<file path="src/rtl/loader_pkg.sv">
// Shared types and constants for the ASCII hex word loader.
package loader_pkg;

    localparam int unsigned WORD_SIZE   = 32;
    localparam int unsigned ADDR_W      = 32;
    localparam int unsigned COUNT_W     = 16;
    localparam int unsigned NIBBLE_W    = 4;
    localparam int unsigned DIGIT_CNT_W = 4;
    localparam int unsigned MAX_DIGITS  = WORD_SIZE / NIBBLE_W;

    localparam logic [7:0] CH_AT  = 8'h40;
    localparam logic [7:0] CH_EOT = 8'h04;
    localparam logic [7:0] CH_SP  = 8'h20;
    localparam logic [7:0] CH_TAB = 8'h09;
    localparam logic [7:0] CH_LF  = 8'h0A;
    localparam logic [7:0] CH_CR  = 8'h0D;

    localparam logic [1:0] WRITE_MODE_WORD = 2'b11;
    localparam logic [1:0] WRITE_MODE_IDLE = 2'b00;

    typedef enum logic [2:0] {
        PARSE = 3'd0,
        ADDR  = 3'd1,
        WRITE = 3'd2,
        DONE  = 3'd3,
        ERROR = 3'd4
    } state_e;

    typedef struct packed {
        logic                is_digit;
        logic                is_delim;
        logic                is_at;
        logic                is_eot;
        logic [NIBBLE_W-1:0] nibble;
    } char_class_t;

endpackage

</file>
<file path="src/rtl/hex_word_loader_decode.sv">
// Classifies one ASCII character; inverse of the nibble-to-ASCII print table.
module ascii_hex_decode
    import loader_pkg::*;
(
    input  logic [7:0]  ascii_data,
    output char_class_t cls_c
);

    always_comb begin
        cls_c = '0;
        if (ascii_data >= 8'h30 && ascii_data <= 8'h39) begin
            cls_c.is_digit = 1'b1;
            cls_c.nibble   = NIBBLE_W'(ascii_data - 8'h30);
        end else if (ascii_data >= 8'h41 && ascii_data <= 8'h46) begin
            cls_c.is_digit = 1'b1;
            cls_c.nibble   = NIBBLE_W'(ascii_data - 8'h37);
        end else if (ascii_data >= 8'h61 && ascii_data <= 8'h66) begin
            cls_c.is_digit = 1'b1;
            cls_c.nibble   = NIBBLE_W'(ascii_data - 8'h57);
        end else begin
            cls_c.is_delim = (ascii_data == CH_SP)  || (ascii_data == CH_TAB) ||
                             (ascii_data == CH_LF)  || (ascii_data == CH_CR);
            cls_c.is_at    = (ascii_data == CH_AT);
            cls_c.is_eot   = (ascii_data == CH_EOT);
        end
    end

endmodule

</file>
<file path="src/rtl/hex_word_loader.sv">
// Parses an ASCII hex stream ("@addr" directives, words, EOT) into word writes.
module hex_word_loader
    import loader_pkg::*;
#(
    parameter logic [ADDR_W-1:0] MEM_LIMIT  = 32'h0002_0000,
    parameter logic [ADDR_W-1:0] RESET_ADDR = 32'h0000_0000
) (
    input  logic                 clk,
    input  logic                 rst,
    input  logic                 ascii_valid,
    input  logic [7:0]           ascii_data,
    output logic                 ascii_ready,
    input  logic                 mem_done,
    input  logic                 mem_error,
    output logic [1:0]           write_en,
    output logic [ADDR_W-1:0]    memory_address,
    output logic [WORD_SIZE-1:0] write_word,
    output logic [COUNT_W-1:0]   word_count,
    output logic                 load_done,
    output logic                 load_error
);

    state_e                 state_q, state_d;
    logic [WORD_SIZE-1:0]   acc_q, acc_d;
    logic [DIGIT_CNT_W-1:0] cnt_q, cnt_d;
    logic                   eot_pend_q, eot_pend_d;
    logic [ADDR_W-1:0]      addr_q, addr_d;
    logic [WORD_SIZE-1:0]   wword_q, wword_d;
    logic [COUNT_W-1:0]     wcount_q, wcount_d;
    logic [1:0]             wen_q, wen_d;
    logic                   ready_q, ready_d;
    logic                   done_q, done_d;
    logic                   err_q, err_d;

    char_class_t cls_c;
    logic        accept_c;
    logic        cnt_zero_c;
    logic        cnt_full_c;
    logic        write_ok_c;

    ascii_hex_decode u_decode (
        .ascii_data (ascii_data),
        .cls_c      (cls_c)
    );

    assign accept_c   = ascii_valid && ready_q;
    assign cnt_zero_c = (cnt_q == '0);
    assign cnt_full_c = (cnt_q == DIGIT_CNT_W'(MAX_DIGITS));
    // mem_error dominates a simultaneous mem_done
    assign write_ok_c = (state_q == WRITE) && (addr_q < MEM_LIMIT) && !mem_error && mem_done;

    always_ff @(posedge clk or posedge rst) begin
        if (rst) begin
            state_q <= PARSE;
        end else begin
            state_q <= state_d;
        end
    end

    always_comb begin
        state_d = state_q;
        case (state_q)
            PARSE: begin
                if (accept_c) begin
                    if (cls_c.is_digit) begin
                        if (cnt_full_c) state_d = ERROR;
                    end else if (cls_c.is_delim) begin
                        if (!cnt_zero_c) state_d = WRITE;
                    end else if (cls_c.is_at) begin
                        state_d = cnt_zero_c ? ADDR : ERROR;
                    end else if (cls_c.is_eot) begin
                        state_d = cnt_zero_c ? DONE : WRITE;
                    end else begin
                        state_d = ERROR;
                    end
                end
            end
            ADDR: begin
                if (accept_c) begin
                    if (cls_c.is_digit) begin
                        if (cnt_full_c) state_d = ERROR;
                    end else if (cls_c.is_delim) begin
                        if (!cnt_zero_c) state_d = PARSE;
                    end else begin
                        state_d = ERROR;
                    end
                end
            end
            WRITE: begin
                if (addr_q >= MEM_LIMIT || mem_error) begin
                    state_d = ERROR;
                end else if (mem_done) begin
                    state_d = eot_pend_q ? DONE : PARSE;
                end
            end
            default: state_d = state_q;
        endcase
    end

    always_comb begin
        acc_d      = acc_q;
        cnt_d      = cnt_q;
        eot_pend_d = eot_pend_q;
        addr_d     = addr_q;
        wword_d    = wword_q;
        wcount_d   = wcount_q;

        if (accept_c && (state_q == PARSE || state_q == ADDR)) begin
            if (cls_c.is_digit && !cnt_full_c) begin
                acc_d = {acc_q[WORD_SIZE-NIBBLE_W-1:0], cls_c.nibble};
                cnt_d = cnt_q + DIGIT_CNT_W'(1);
            end else if ((cls_c.is_delim || (cls_c.is_eot && state_q == PARSE)) && !cnt_zero_c) begin
                // Short tokens are already zero-extended by the shift-in accumulator
                acc_d = '0;
                cnt_d = '0;
                if (state_q == ADDR) begin
                    addr_d = {acc_q[ADDR_W-1:2], 2'b00};
                end else begin
                    wword_d    = acc_q;
                    eot_pend_d = cls_c.is_eot;
                end
            end
        end

        if (write_ok_c) begin
            addr_d   = addr_q + ADDR_W'(4);
            wcount_d = (wcount_q == '1) ? wcount_q : wcount_q + COUNT_W'(1);
        end

        wen_d   = (state_d == WRITE && addr_d < MEM_LIMIT) ? WRITE_MODE_WORD : WRITE_MODE_IDLE;
        ready_d = (state_d == PARSE) || (state_d == ADDR);
        done_d  = (state_d == DONE);
        err_d   = (state_d == ERROR);
    end

    always_ff @(posedge clk or posedge rst) begin
        if (rst) begin
            acc_q      <= '0;
            cnt_q      <= '0;
            eot_pend_q <= 1'b0;
            addr_q     <= RESET_ADDR;
            wword_q    <= '0;
            wcount_q   <= '0;
            wen_q      <= WRITE_MODE_IDLE;
            ready_q    <= 1'b1;
            done_q     <= 1'b0;
            err_q      <= 1'b0;
        end else begin
            acc_q      <= acc_d;
            cnt_q      <= cnt_d;
            eot_pend_q <= eot_pend_d;
            addr_q     <= addr_d;
            wword_q    <= wword_d;
            wcount_q   <= wcount_d;
            wen_q      <= wen_d;
            ready_q    <= ready_d;
            done_q     <= done_d;
            err_q      <= err_d;
        end
    end

    assign ascii_ready    = ready_q;
    assign write_en       = wen_q;
    assign memory_address = addr_q;
    assign write_word     = wword_q;
    assign word_count     = wcount_q;
    assign load_done      = done_q;
    assign load_error     = err_q;

endmodule
</file>
<file path="config.mk">
export PLATFORM = ihp-sg13g2
export DESIGN_NAME = hex_word_loader
export DESIGN_NICKNAME = d
export VERILOG_FILES = /design/src/rtl/loader_pkg.sv /design/src/rtl/hex_word_loader_decode.sv /design/src/rtl/hex_word_loader.sv
export SDC_FILE = /design/constraint.sdc
export NUM_CORES = 1
export LEC_CHECK = 0
export ABC_AREA = 1
export ABC_CLOCK_PERIOD_IN_PS = 3390
export CAP_MARGIN = 20
export CORE_UTILIZATION = 25
export DETAILED_ROUTE_END_ITERATION = 7
export DONT_BUFFER_PORTS = 1
export PLACE_DENSITY = 0.45
export SLEW_MARGIN = 10
export SYNTH_ARGS = -nofsm -noshare
export SYNTH_HDL_FRONTEND = slang
export SYNTH_HIERARCHICAL = 1
export SYNTH_SLANG_ARGS = --single-unit
</file>
<file path="constraint.sdc">
create_clock -name clk -period 3.39 [get_ports clk]
set_input_delay 0.1695 -clock clk [delete_from_list [all_inputs] [get_ports clk]]
set_output_delay 0.1695 -clock clk [all_outputs]
set_load 0.02 [all_outputs]
</file>
==> results of run 1 <==
==> worst max-delay path, stage by stage, from the launching register on <==
cell and delay, ps:
dfrbpq_1 290, nand2_2 110, nor3_2 150, nand4_1 230, nor3_2 150, nand4_1 230
nor3_2 120, nand3_1 280, nand2_2 170, buf_1 260, nand2_2 90, nand2_2 40
==> state kept, by name, indices dropped and copies added (netlist names) <==
register        count
memory_address     30
write_en            1
load_done           1
load_error          1
eot_pend_q          1
write_word         32
acc_q              32
state_q             3
ascii_ready         1
cnt_q               4
word_count         16
==> synth_stat cells (all sizes together) <==
cell type and instances:
a22oi 9, nand3b 1, xnor2 11, xor2 5, inv 94, nor2b 6, o21ai 99, and2 2
nor4 2, nand2b 7, mux2 2, nand3 38, nor2 47, nand2 142, tielo 1, nor3 21
nand4 3, buf 27, dfrbpq 122, a21oi 18, a21o 1
==> final timing paths <==
path / startpoint / to / slack, ps / depth (start not counted)
setup / recovery: word_count[0]$_DFFE_PP0P_ / word_count[4]$_DFFE_PP0P_ / 1140 / 11
hold / removal: ascii_data[3] / acc_q[3]$_DFFE_PP0P_ / 50 / 4
setup reg to reg: word_count[0]$_DFFE_PP0P_ / word_count[4]$_DFFE_PP0P_ / 1140 / 11
hold reg to reg: acc_q[13]$_DFFE_PP0P_ / acc_q[13]$_DFFE_PP0P_ / 290 / 2
max in group asynchronous: rst / memory_address[11]$_DFFE_PP0P_ / 2470 / 4
min in group asynchronous: rst / write_word[26]$_DFFE_PP0P_ / 150 / 1
==> layer usage <==
metal	wire length, µm	GRT usage [%]	up-vias	part of all wire, %
Metal1	-	-	2378	-
Metal5	0	0	-	0
Metal2	10800	11.6	2009	48
Metal4	50	0	0	0.22
Metal3	11500	9.77	16	51
==> per-stage QoR <==
step,total power [mW],instance area [µm²],cells
floorplan,2.14,10500,659
global placement,2.18,10600,684
detailed placement,2.18,10600,684
CTS,4.16,12100,740
global route,4.26,12100,740
finish,4.13,12100,740
==> cell families (layout without fill, tap and decap cells) <==
group / Yosys count / in the layout
compound gates: 127 / 127
xor+xnor: 16 / 16
buf+inv: 121 / 202
flops: 122 / 122
mux: 2 / 2
other cells: 1 / 2
simple gates: 269 / 269
==> cell type report <==
| class | count | area share, % |
|---|---|---|
| clock inverter | 6 | 0.269 |
| timing repair buffer | 53 | 3.26 |
| inverter | 94 | 4.33 |
| sequential | 122 | 49.2 |
| multi-input combinational | 414 | 30.4 |
| clock buffer | 49 | 12.4 |
| tie | 2 | 0.119 |
==> power by group through the flow <==
stage / Combinational (mW) / Sequential, mW / Clock [mW]
CTS: 0.126 / 2.04 / 1.99
finish: 0.123 / 2.04 / 1.96
global placement: 0.125 / 2.06 / 0
detailed placement: 0.125 / 2.06 / 0
floorplan: 0.0883 / 2.05 / 0
global route: 0.142 / 2.05 / 2.07
==> repair_timing <==
item,CTS,global route
endpoints found under the hold margin,1,0
gates resized for setup,0,0
setup buffers,0,0
hold buffers,1,0
==> results.toml, run 1 <==
[drt]
detail_route.vias_per_cell = 5.95
first_pass_iters = 4
postRouteWirelength_um = 22400
drt_iter0_drc = 134
ant_nets = 0
drc = 0
wire_per_inst_um = 30.3
via_count = 4403

[sta]
layout_setup_ws_ps = 1140
setup_tns_ps = 0
fmax_mhz = 445
setup_viol = 0
grt_setup_unrepaired = "no"
period_share_pct = 66.3
fin_skew_ps = 12.8
whs_ps = 49.8
slew-limit-headroom_pct = 75.1
hold_viol = 0
drv_fanout = 1
drv_slew = 0
post-route-min-period_ps = 2250
tightest_slew_ps = 624

[cells_and_area]
n_fill_cell = 2727
multi_input_area_mm2 = 0.00370
seqCellArea_mm2 = 0.00598
nets = 749
n_antenna_cell = 0
mostFrequentLayoutCells = "122 x dfrbpq_1, 117 x nand2_1, 99 x o21ai_1"
area_growth_pct = 16.1
layout_commonest_cell = "dfrbpq_1"
fin_util_pct = 29.7
drive_gt1_share_pct = 12.0

[global_route]
gr-usage-all-layers_pct = 5.30
grt_max_degree = 17
antenna_found_initial = 0
grt_pass1_vias = 4803
overflow = 0
grt_pass1_wl_um = 34100

[cts]
cts_max_level = 5
cts-root-buf = "buf_8"
clock_sinks = 122
numCtsBuffers = 49
cts_tree = "done"
clkTransAtPathRegs_ps = 20
cts_buffer_depth = 3
clk_latency_ps = 370

[power]
ir_drop_uv = 8630
p_sw_mw = 0.686
seqPwrFrac_pct = 49.4
p_int_mw = 3.44
clockPowerShare_pct = 47.6
switching_share_pct = 16.6
combinationalPowerShare_pct = 3.0
p_leak_nw = 1860
power_per_cell_area_mw_per_mm2 = 340

[setup_path]
cp-start-kind = "register"
crit_type = "register to register"
critPathMaxFanout = 8
end_kind = "register"
cp.arrival_ps = 2490
worstPathRequired_ps = 3630

[status]
status = "finished with violations"
failed_checks = "max-fanout violations"

[synthesis]
yosys.area_share.simple_pct = 21.5
ys_types = 31
synth-compound-area-share_pct = 11.2
yosysWarnings = 4
synth_cells = 658
synthMuxAreaShare_pct = 0.347
ys_seq_area_share_pct = 57.1
synth_top_area_share_pct = 57.1
synth_xor_xnor_area_share_pct = 2.22
synth_comb_area_leader = "simple AND/OR/NAND/NOR gates"
synthesis.area_mm2 = 0.0105
avgSynthCellArea_um2 = 15.9
synth-seq-cells = 122
synth.largest_area_cell = "dfrbpq_1"
yosys-top-cells-area = "dfrbpq_1 57%, o21ai_1 8.6%, nand2_1 8.1%"

[run]
cap_violations = 0

[placement]
portBuffers = 0
dp_slack_ps = 931
dp_hpwl_um = 17200
gp_congestion = 0.486

[floorplanning]
dieArea_mm2 = 0.0574
die_width_um = 240
ioPinCount = 98
num_rows = 53
die_y_um = 240
initial_core_util_pct = 25.6
coreArea_mm2 = 0.0409
tap-cell-count = 0

[worst_hold_path]
worstHoldPathType = "input pin to register"
Power figures use the tool's default switching activity.
==> inputs of run 2 (changes only) <==
--- a/config.mk
+++ b/config.mk
@@ -6,7 +6,7 @@
 export NUM_CORES = 1
 export LEC_CHECK = 0
 export ABC_AREA = 1
-export ABC_CLOCK_PERIOD_IN_PS = 3390
+export ABC_CLOCK_PERIOD_IN_PS = 2280
 export CAP_MARGIN = 20
 export CORE_UTILIZATION = 25
 export DETAILED_ROUTE_END_ITERATION = 7
==> constraint.sdc (replaced) <==
create_clock -name clk -period 2.28 [get_ports clk]
set_input_delay 0.114 -clock clk [delete_from_list [all_inputs] [get_ports clk]]
set_output_delay 0.114 -clock clk [all_outputs]
set_load 0.02 [all_outputs]
==> results.toml, run 2 (synthesized netlist as in run 1, its figures left out) <==
[floorplanning]
ioPinCount = 98
tap-cell-count = 0
die_width_um = 240
dieArea_mm2 = 0.0574
initial_core_util_pct = 25.6
coreArea_mm2 = 0.0409
num_rows = 53
die_y_um = 240

[power]
ir_drop_uv = 6170
power_per_cell_area_mw_per_mm2 = 499
p_leak_nw = 1850

[cts]
cts_max_level = 5
numCtsBuffers = 49
clkTransAtPathRegs_ps = 30
clock_sinks = 122
clk_latency_ps = 370
cts-resized-gates = 0
cts-root-buf = "buf_8"
cts_buffer_depth = 3
cts_tree = "done"

[drt]
drt_iter0_drc = 183
wire_per_inst_um = 30.2
via_count = 4552
first_pass_iters = 4
drt-metal2-wl_um = 10800
wl_metal4_um = 92
route.metal3.wl_um = 11900
ant_nets = 0
detail_route.vias_per_cell = 6.01
postRouteWirelength_um = 22800
drc = 0
routed.top_layer = "Metal4"

[sta]
grt_setup_unrepaired = "no"
hold_viol = 0
drv_fanout = 1
drv_slew = 0
slew-limit-headroom_pct = 89.4
period_share_pct = 87.9
fin_skew_ps = 10.1
setup_tns_ps = 0
setup_viol = 0
tightest_slew_ps = 265
post-route-min-period_ps = 2000
fmax_mhz = 499

[setup_path]
worstReg2RegStart = "word_count[1]$_DFFE_PP0P_"
startpoint = "ascii_data[3]"
timing.rr.end = "word_count[2]$_DFFE_PP0P_"
cp.arrival_ps = 2240
reg2reg_depth = 11
cp-start-kind = "input pin"
critPathMaxFanout = 8
end_kind = "register"
worstPathRequired_ps = 2520
rrSetupSlack_ps = 370
crit_type = "input pin to register"

[cells_and_area]
n_antenna_cell = 0
area_growth_pct = 17.6
layout_commonest_cell = "dfrbpq_1"
stdcell_count = 757
fin_util_pct = 30.1
nets = 766
mostFrequentLayoutCells = "122 x dfrbpq_1, 117 x nand2_1, 99 x o21ai_1"
drive_gt1_share_pct = 12.7

[global_route]
gr-usage-all-layers_pct = 5.43
grt_pass1_vias = 4886
grt_max_degree = 17
antenna_found_initial = 0
grt_pass1_wl_um = 34800
overflow = 0

[placement]
dp_cells = 698
gp_congestion = 0.491
portBuffers = 0
dp_hpwl_um = 17600

[worst_hold_path]
hp-start = "mem_done"
holdPathEnd = "memory_address[7]$_DFFE_PP0P_"
hold_depth = 4
worstHoldPathType = "input pin to register"

[run]
cap_violations = 0

[status]
failed_checks = "max-fanout violations"
status = "finished with violations"
==> run 2: cell count changes in the layout (fill, tap and decap cells not counted) <==
cell | previous run | this run
buf_2 | 1 | 7
inv_2 | 2 | 3
buf_1 | 51 | 59
inv_1 | 96 | 95
dlygate4sd3_1 | 1 | 4
==> run 2: final cells by class <==
cell class              instances  area, µm²
flip-flops and latches        122       5980
multi-input cells             414       3700
repair buffers                 70        557
clock inverters                 6       32.7
clock buffers                  49       1500
inverters                      94        528
fillers                      2734      28600
tie cells                       2       14.5
==> run 2: through the flow <==
step,hold WS (ps),power [mW],area [µm²],setup WS [ps]
5_1_grt,27.5,6.34,12300,43.4
4_1_cts,13.7,6.18,12300,260
3_5_place_dp,281,3.25,10700,130
2_1_floorplan,268,3.18,10500,632
3_3_place_gp,278,3.25,10700,213
6_report,10.8,6.14,12300,277
==> run 2: power breakdown <==
part	switching (mW)	internal, mW
Sequential	0.0512	2.98
Clock	0.836	2.08
Combinational	0.132	0.0570
Total	1.02	5.12
==> run 2: worst max-delay path by stage <==
| stage | endpoint | slack, ps | depth (start not counted) |
|---|---|---|---|
| after floorplan | word_count[4]$_DFFE_PP0P_ | 630 | 12 |
| after global placement | write_en[0]$_DFF_PP0_ | 210 | 16 |
| after detailed placement | write_en[0]$_DFF_PP0_ | 130 | 16 |
| after CTS | write_en[0]$_DFF_PP0_ | 260 | 18 |
| after global routing | word_count[2]$_DFFE_PP0P_ | 40 | 11 |
| final | write_en[0]$_DFF_PP0_ | 280 | 18 |
==> run 2: timing repair <==
| action | CTS | global route |
|---|---|---|
| hold buffers | 4 | 0 |
| setup buffers | 0 | 0 |
| hold endpoints to repair | 5 | 0 |
==> run 2: per-layer routing <==
metal	global-route usage, %	vias to the layer above
Metal4	0	0
Metal1	-	2419
Metal5	0	-
Metal3	10.0	21
Metal2	11.8	2112
==> run 2: critical path: stages <==
cell           delay (ps)
dlygate4sd3_1         390
inv_4                  50
nand2_2                60
nor3_1                100
nand2b_1               70
nand2_1                70
inv_1                  60
nand2_1                40
nand3_1               160
nor3_1                220
buf_1                 210
buf_1                 190
nor2_1                 60
nor2_1                100
nand2_1                70
nor3_1                 90
nand3_1                90
nor3_1                 80
==> inputs of run 3 (changes only) <==
--- a/config.mk
+++ b/config.mk
@@ -11,7 +11,7 @@
 export CORE_UTILIZATION = 25
 export DETAILED_ROUTE_END_ITERATION = 7
 export DONT_BUFFER_PORTS = 1
-export PLACE_DENSITY = 0.45
+export PLACE_DENSITY = 0.35
 export SLEW_MARGIN = 10
 export SYNTH_ARGS = -nofsm -noshare
 export SYNTH_HDL_FRONTEND = slang
==> results.toml, run 3 (synthesized netlist as in run 1, its figures left out) <==
[status]
status = "finished with violations"
failed_checks = "max-fanout violations"

[global_route]
overflow = 0
grt_pass1_vias = 4887
grt_pass1_wl_um = 35800
antenna_found_initial = 0
gr-usage-all-layers_pct = 5.58
grt_max_degree = 17

[cells_and_area]
nets = 764
fin_util_pct = 30.1
postLayoutCellArea_mm2 = 0.0123
mostFrequentLayoutCells = "122 x dfrbpq_1, 117 x nand2_1, 99 x o21ai_1"
area_growth_pct = 17.5
layout_commonest_cell = "dfrbpq_1"
n_fill_cell = 2760
n_antenna_cell = 0
multi_input_area_mm2 = 0.00370
seqCellArea_mm2 = 0.00598
drive_gt1_share_pct = 12.3

[setup_path]
critPathMaxFanout = 8
cpMostUsedCell = "nor3_2"
worstPathRequired_ps = 2530
cp-start-kind = "register"
crit_buf_inv = 2
cp.arrival_ps = 2280
end_kind = "register"
critPathSlowestCell = "dfrbpq_1"
crit_chain = "nand2_2, nor3_2, nand4_1, nor3_2, nand4_1, nor3_2, nand3_1, buf_1, buf_1, nand3_1, nand2_2"
critical_path.top_delay_family = "simple AND/OR/NAND/NOR gates"
critPathMaxStageDelay_ps = 280
crit_type = "register to register"

[drt]
detail_route.vias_per_cell = 5.92
via_count = 4473
drc = 0
drt_iter0_drc = 178
postRouteWirelength_um = 23200
drt-metal2-wl_um = 12100
first_pass_iters = 4
ant_nets = 0
wire_per_inst_um = 30.8
wl_metal4_um = 50
route.metal3.wl_um = 11100

[power]
power_per_cell_area_mw_per_mm2 = 500
ir_drop_uv = 5950
power_mw = 6.15
p_leak_nw = 1840

[floorplanning]
tap-cell-count = 0
dieArea_mm2 = 0.0574
die_width_um = 240
die_y_um = 240
ioPinCount = 98
num_rows = 53
initial_core_util_pct = 25.6
coreArea_mm2 = 0.0409

[cts]
cts-resized-gates = 0
numCtsBuffers = 49
clkTransAtPathRegs_ps = 20
cts_max_level = 5
clk_latency_ps = 370
cts_buffer_depth = 3
cts-root-buf = "buf_8"
clock_sinks = 122
cts_tree = "done"

[sta]
grt_setup_unrepaired = "no"
fmax_mhz = 493
whs_ps = 27.3
drv_fanout = 1
drv_slew = 0
post-route-min-period_ps = 2030
fin_skew_ps = 6.94
slew-limit-headroom_pct = 86.5
setup_tns_ps = 0
setup_viol = 0
tightest_slew_ps = 338
period_share_pct = 89.0
hold_viol = 0

[worst_hold_path]
worstHoldPathType = "input pin to register"

[placement]
gp_congestion = 0.497
dp_hpwl_um = 18100
placed_cell_area_mm2 = 0.0107
portBuffers = 0

[run]
cap_violations = 0
run 3: cell type report:
class                           instances  area share (%)
Multi-Input combinational cell        414            30.1
Clock buffer                           49            12.2
Sequential cell                       122            48.6
Inverter                               94            4.29
Tie cell                                2           0.118
Clock inverter                          6           0.266
Timing Repair Buffer                   68            4.44
run 3: metrics by stage:
step | instances | setup slack (ps)
final | 755 | 251
after global routing | 755 | 43.0
after CTS | 753 | 156
after detailed placement | 693 | 173
after global placement | 693 | 199
after floorplan | 659 | 632
run 3: per-layer routing:
metal / vias up / track usage [%] / part of all wire (%)
Metal5: - / 0 / 0
Metal3: 18 / 9.64 / 48
Metal1: 2418 / - / -
Metal2: 2037 / 13.0 / 52
Metal4: 0 / 0 / 0.22
run 3: final timing paths:
check / start / slack, ps / endpoint / cells past startpoint
min reg2reg: acc_q[11]$_DFFE_PP0P_ / 290 / acc_q[11]$_DFFE_PP0P_ / 2
min: ascii_data[0] / 30 / eot_pend_q$_DFFE_PP0P_ / 4
max in group asynchronous: rst / 1210 / write_word[2]$_DFFE_PP0P_ / 5
max reg2reg: word_count[1]$_DFFE_PP0P_ / 250 / word_count[5]$_DFFE_PP0P_ / 11
max: word_count[1]$_DFFE_PP0P_ / 250 / word_count[5]$_DFFE_PP0P_ / 11
min in group asynchronous: rst / 340 / write_en[0]$_DFF_PP0_ / 2
run 3: worst reg2reg max path, stage delays in order, from the launching register on:
cell      delay, ps
dfrbpq_1        280
nand2_2         120
nor3_2          150
nand4_1         200
nor3_2          160
nand4_1         250
nor3_2          130
nand3_1         150
buf_1           170
buf_1           180
nand3_1          80
nand2_2          50
run 3: power by group:
group	switching, mW	internal, mW
combinational	0.134	0.0576
sequential	0.0552	2.98
clock	0.834	2.08
run 3: timing repair:
| action | CTS | global route |
|---|---|---|
| setup buffers | 0 | 2 |
| endpoints found under the setup margin | 0 | 8 |
| hold endpoints to repair | 6 | 0 |
| hold buffers | 5 | 0 |
